### src/rtl/writeback_stage_pkg.sv
// Shared encodings for the writeback stage: FSM state codes and register file codes.
// ZERO/ONE are hard-wired constant registers that must never be written.
`timescale 1ns/1ps
package writeback_stage_pkg;

  localparam int DATA_W = 16;
  localparam int REG_W  = 4;

  typedef enum logic [0:0] {
    WB_IDLE = 1'b0,
    WB_WAIT = 1'b1
  } wb_state_e;

  localparam logic [REG_W-1:0] REG_ZERO = 4'd0;
  localparam logic [REG_W-1:0] REG_ONE  = 4'd1;
  localparam logic [REG_W-1:0] REG_R0   = 4'd2;
  localparam logic [REG_W-1:0] REG_R1   = 4'd3;
  localparam logic [REG_W-1:0] REG_R2   = 4'd4;
  localparam logic [REG_W-1:0] REG_R3   = 4'd5;

  function automatic logic is_const_reg(input logic [REG_W-1:0] code);
    return (code == REG_ZERO) || (code == REG_ONE);
  endfunction

endpackage

### src/rtl/writeback_stage.sv
// Final pipeline stage: commits ALU or load results to the register file, stalls on
// pending loads with a timeout, and republishes the previous commit as an ID bypass.
`timescale 1ns/1ps
module writeback_stage
  import writeback_stage_pkg::*;
#(
  parameter int MEM_TIMEOUT = 16,
  parameter int CNT_W       = 16
) (
  input  logic              clk,
  input  logic              rst,
  input  logic              valid_in,
  input  logic              regwrite_in,
  input  logic              memread_in,
  input  logic [REG_W-1:0]  write_reg_in,
  input  logic [DATA_W-1:0] alu_result_in,
  input  logic [DATA_W-1:0] mem_data_in,
  input  logic              mem_ready_in,
  output logic              stall_out,
  output logic              setwrite_out,
  output logic [REG_W-1:0]  sel_regwrite_out,
  output logic [DATA_W-1:0] data_out,
  output logic              fwd_valid_out,
  output logic [REG_W-1:0]  fwd_reg_out,
  output logic [DATA_W-1:0] fwd_data_out,
  output logic              err_out,
  output logic [CNT_W-1:0]  commit_count_out
);

  localparam int TO_W = $clog2(MEM_TIMEOUT + 1);
  localparam logic [TO_W-1:0] TO_LAST = TO_W'(MEM_TIMEOUT - 1);

  wb_state_e         state_q, state_d;
  logic [TO_W-1:0]   to_cnt_q, to_cnt_d;
  logic [REG_W-1:0]  dest_q, dest_d;
  logic              stall_q, stall_d;
  logic              setwrite_q, setwrite_d;
  logic [REG_W-1:0]  sel_q, sel_d;
  logic [DATA_W-1:0] data_q, data_d;
  logic              fwd_valid_q, fwd_valid_d;
  logic [REG_W-1:0]  fwd_reg_q, fwd_reg_d;
  logic [DATA_W-1:0] fwd_data_q, fwd_data_d;
  logic              err_q, err_d;
  logic [CNT_W-1:0]  commit_q, commit_d;

  logic              wr_req;
  logic [REG_W-1:0]  wr_reg;
  logic [DATA_W-1:0] wr_data;

  always_comb begin
    state_d     = state_q;
    to_cnt_d    = to_cnt_q;
    dest_d      = dest_q;
    err_d       = 1'b0;
    wr_req      = 1'b0;
    wr_reg      = write_reg_in;
    wr_data     = alu_result_in;
    // Bypass is a one-cycle delayed copy of the write port, commit or not.
    fwd_valid_d = setwrite_q;
    fwd_reg_d   = sel_q;
    fwd_data_d  = data_q;

    unique case (state_q)
      WB_IDLE: begin
        if (valid_in && regwrite_in) begin
          if (memread_in) begin
            state_d  = WB_WAIT;
            dest_d   = write_reg_in;
            to_cnt_d = '0;
          end else begin
            wr_req = 1'b1;
          end
        end
      end
      WB_WAIT: begin
        // Ready on the final cycle beats the timeout.
        if (mem_ready_in) begin
          state_d = WB_IDLE;
          wr_req  = 1'b1;
          wr_reg  = dest_q;
          wr_data = mem_data_in;
        end else if (to_cnt_q == TO_LAST) begin
          state_d = WB_IDLE;
          err_d   = 1'b1;
        end else begin
          to_cnt_d = to_cnt_q + TO_W'(1);
        end
      end
      default: state_d = WB_IDLE;
    endcase

    setwrite_d = 1'b0;
    sel_d      = sel_q;
    data_d     = data_q;
    commit_d   = commit_q;
    if (wr_req && !is_const_reg(wr_reg)) begin
      setwrite_d = 1'b1;
      sel_d      = wr_reg;
      data_d     = wr_data;
      commit_d   = commit_q + CNT_W'(1);
    end

    stall_d = (state_d == WB_WAIT);
  end

  always_ff @(posedge clk) begin
    if (rst) begin
      state_q     <= WB_IDLE;
      to_cnt_q    <= '0;
      dest_q      <= '0;
      stall_q     <= 1'b0;
      setwrite_q  <= 1'b0;
      sel_q       <= '0;
      data_q      <= '0;
      fwd_valid_q <= 1'b0;
      fwd_reg_q   <= '0;
      fwd_data_q  <= '0;
      err_q       <= 1'b0;
      commit_q    <= '0;
    end else begin
      state_q     <= state_d;
      to_cnt_q    <= to_cnt_d;
      dest_q      <= dest_d;
      stall_q     <= stall_d;
      setwrite_q  <= setwrite_d;
      sel_q       <= sel_d;
      data_q      <= data_d;
      fwd_valid_q <= fwd_valid_d;
      fwd_reg_q   <= fwd_reg_d;
      fwd_data_q  <= fwd_data_d;
      err_q       <= err_d;
      commit_q    <= commit_d;
    end
  end

  assign stall_out        = stall_q;
  assign setwrite_out     = setwrite_q;
  assign sel_regwrite_out = sel_q;
  assign data_out         = data_q;
  assign fwd_valid_out    = fwd_valid_q;
  assign fwd_reg_out      = fwd_reg_q;
  assign fwd_data_out     = fwd_data_q;
  assign err_out          = err_q;
  assign commit_count_out = commit_q;

endmodule

### config.mk
export PLATFORM = ihp-sg13g2
export DESIGN_NAME = writeback_stage
export DESIGN_NICKNAME = d
export VERILOG_FILES = /design/src/rtl/writeback_stage_pkg.sv /design/src/rtl/writeback_stage.sv
export SDC_FILE = /design/constraint.sdc
export NUM_CORES = 1
export LEC_CHECK = 0
export BUFFER_PORTS_ARGS = -buffer_cell sg13g2_buf_2
export CORE_MARGIN = 35
export CORE_UTILIZATION = 25
export DETAILED_ROUTE_END_ITERATION = 8
export PLACE_DENSITY_LB_ADDON = 0.12
export SLEW_MARGIN = 5
export SYNTH_ARGS = -nofsm -noshare
export SYNTH_HDL_FRONTEND = slang
export SYNTH_SLANG_ARGS = --single-unit
### constraint.sdc
create_clock -name clk -period 1.65 [get_ports clk]
set_input_delay 0.165 -clock clk [delete_from_list [all_inputs] [get_ports clk]]
set_output_delay 0.165 -clock clk [all_outputs]
set_load 0.02 [all_outputs]
==> flow_metrics.py <==
metrics = {
    "run_status": {
        "run_status": "finished, violations left",
        "failing_checks": "max-fanout violations",
    },
    "critical_path": {
        "startpoint_class_of_the_critical_path": "flip-flop",
        "worst_stage_delay_on_the_critical_path_ps": 240,
        "critPathSlowestCell": "sg13g2_nand3b_1",
        "critPathRequiredTime_ps": 1830,
        "reg2reg_slack_ps": 190,
        "critical_path_class": "flip-flop to flip-flop",
        "timing.critical_path.cells": "nand3b_1 > nand2b_1 > a221oi_1 > buf_1 > nand4_1 > mux2_1",
        "worstPathArrival_ps": 1630,
        "critical_path_peak_fanout": 7,
        "critical_path.endpoint_type": "flip-flop",
    },
    "clock_network": {
        "clock_latency_reported_for_the_late_side_of_the_worst_skew_pair_ps": 300,
        "path_clk_slew_ps": 30,
        "cts_hold_buf": 0,
        "tritoncts_num_sinks": 69,
        "clockBufferDepth": 2,
        "tritoncts_clock_tree": "done",
        "post_cts_setup_repair_buffer_count": 0,
        "post_cts.resized_instances": 0,
        "tritoncts.num_buffers": 17,
        "clock_tree.htree_level_count": 4,
        "root_buffer": "sg13g2_buf_8",
    },
    "sta": {
        "hold_violations": 0,
        "slew_headroom": 0.8549,
        "tightest_slew_ps": 363.9,
        "finalCritPeriodShare": 0.8827,
        "setup_viol": 0,
        "count_of_pins_over_their_slew_limit": 0,
        "grt_setup_unrepaired": "false",
        "period_needed_ps": 1456,
        "fanout_violations": 1,
        "final.hold.worst_slack_ps": 53.07,
        "max_freq_mhz": 686.6,
        "finalClockSkew_ps": 11.21,
        "setup-tns-final_ps": 0,
    },
    "logic_synthesis": {
        "sequential_fraction_of_the_synthesis_area": 0.5820,
        "post_synth_inst_count": 318,
        "postSynthRegisterBits": 69,
        "synth_top_area_cell": "sg13g2_dfrbpq_1",
        "ys.warnings.count": 1,
        "ys_top_cells_by_area": "sg13g2_dfrbpq_1 (58%), sg13g2_mux2_1 (8.1%), sg13g2_nor2_1 (6.5%)",
        "cell_area_after_technology_mapping_um2": 5808,
        "netlist.area_leader.share": 0.5820,
        "yosys.cell_types.count": 30,
        "syn_area_per_cell_um2": 18.26,
    },
    "pwr": {
        "peak_supply_drop_mv": 8.463,
        "power_density_nw_per_um2": 579.4,
        "p_leak_nw": 931.2,
    },
    "routing": {
        "detailedRoute.firstPassIterationCount": 4,
        "routedWlPerCell_um": 26.80,
        "wl_metal4_um": 34,
        "wl_metal2_um": 6990,
        "antenna_violating_nets_post_route": 0,
        "routed_wirelength_um": 14040,
        "route.vias.total": 2619,
        "drc": 0,
        "post_drt_via_cell_ratio": 4.998,
        "first_iter_violations": 122,
        "wl_metal3_um": 7017,
    },
    "layout": {
        "fin_nets": 557,
        "flow.area_growth_from_synthesis_pct": 39.18,
        "final_layout_size_suffix_gt1_frac": 0.2347,
        "diodes": 0,
        "layout_commonest_cell": "sg13g2_buf_2",
        "most-common-layout-cells": "sg13g2_buf_2 (104), sg13g2_dfrbpq_1 (69), sg13g2_tiehi (69), sg13g2_nor2_1 (52), sg13g2_nor2b_1 (27)",
    },
    "grt": {
        "first_global_vias": 2842,
        "grt_first_pass_wirelength_um": 20210,
        "grt_antenna_before_repair": 0,
        "track_usage": 0.03861,
        "grt_max_degree": 17,
        "overflow": 0,
    },
    "hold_path": {
        "worst_min_delay_path_category": "input pin to flip-flop",
    },
    "die": {
        "design.core.area_um2": 22430,
        "placement_rows": 39,
        "design.portCount": 102,
        "taps": 0,
        "floorplan.initialDensity": 0.2589,
        "die-area_um2": 49470,
        "die_w_um": 222.4,
        "fp.dieH_um": 222.4,
    },
    "placement": {
        "port-buffer-count": 101,
        "dp_hpwl_um": 11610,
        "gp_routability_congestion": 0.5485,
    },
    "job": {
        "drv.max_cap_violation_count": 0,
    },
}
metrics by stage:
step | worst slack (ps) | instance area, µm² | power [W] | std cells | utilization
final | 193.5 | 8083 | 0.004684 | 524 | 0.3603
after global routing | 60.96 | 8083 | 0.004842 | 524 | 0.3603
after CTS | 164.0 | 8083 | 0.004735 | 524 | 0.3603
after detailed placement | 174.3 | 7274 | 0.002633 | 496 | 0.3243
after global placement | 186.2 | 7274 | 0.002633 | 496 | 0.3243
after floorplan | 418.5 | 6301 | 0.002516 | 386 | -
registers in the layout, indices dropped and copies added (netlist names):
register	count
dest_q	4
fwd_reg_out	4
commit_count_out	16
to_cnt_q	5
setwrite_out	1
data_out	16
fwd_data_out	16
fwd_valid_out	1
sel_regwrite_out	4
stall_out	1
err_out	1
synthesized netlist by cell type (all sizes together):
cell type	number
dfrbpq	69
nor2	52
nor2b	27
mux2	26
nor3	21
nand2	20
buf	19
a21oi	17
o21ai	13
nand3	8
inv	6
a21o	5
and2	5
nand4	4
or2	4
or3	4
nand3b	3
and3	2
and4	2
nand2b	2
nor4	2
xnor2	2
xor2	2
a221oi	1
a22oi	1
tiehi	1
worst paths after layout:
path	from	end	depth (start not counted)
max reg2reg	stall_out	commit_count_out[15]	6
max	stall_out	commit_count_out[15]	6
min reg2reg	to_cnt_q[4]	err_out	1
min	write_reg_in[0]	dest_q[0]	3
power breakdown:
group | switching, W | internal, W
clock network | 0.000606 | 0.00147
logic | 0.000143 | 0.000110
registers | 0.0000198 | 0.00234
final cells by class:
cell class	count	area [µm²]
repair buffers	129	1125
multi-input cells	223	2235
tie cells	69	500.8
clock buffers	17	749.3
flip-flops and latches	69	3380
clock inverters	11	59.88
fillers	1494	14350
inverters	6	32.66
layer usage:
layer,part of all wire,vias up,global-route usage
Metal5,0,-,0
Metal3,0.50,11,0.06997
Metal1,-,1466,-
Metal2,0.50,1142,0.08581
Metal4,0.0024,0,0
worst max-delay path, delay by kind of cell (launching register included):
kind | cells | cell delay, ps
AND/OR/NAND/NOR | 3 | 550
flip-flops | 1 | 220
buffers and inverters | 1 | 210
multiplexers | 1 | 150
AO/OA/AOI/OAI | 1 | 220
cell families (layout without fill, tap and decap cells):
group	count (synthesis)	in the layout	synth area share
simple gates	156	156	0.2315
flops	69	69	0.5820
compound gates	37	37	0.06216
mux	26	26	0.08123
buf+inv	25	163	0.03187
xor+xnor	4	4	0.009997
other cells	1	69	0.001250
No activity file was read; power rests on OpenSTA's default activity.
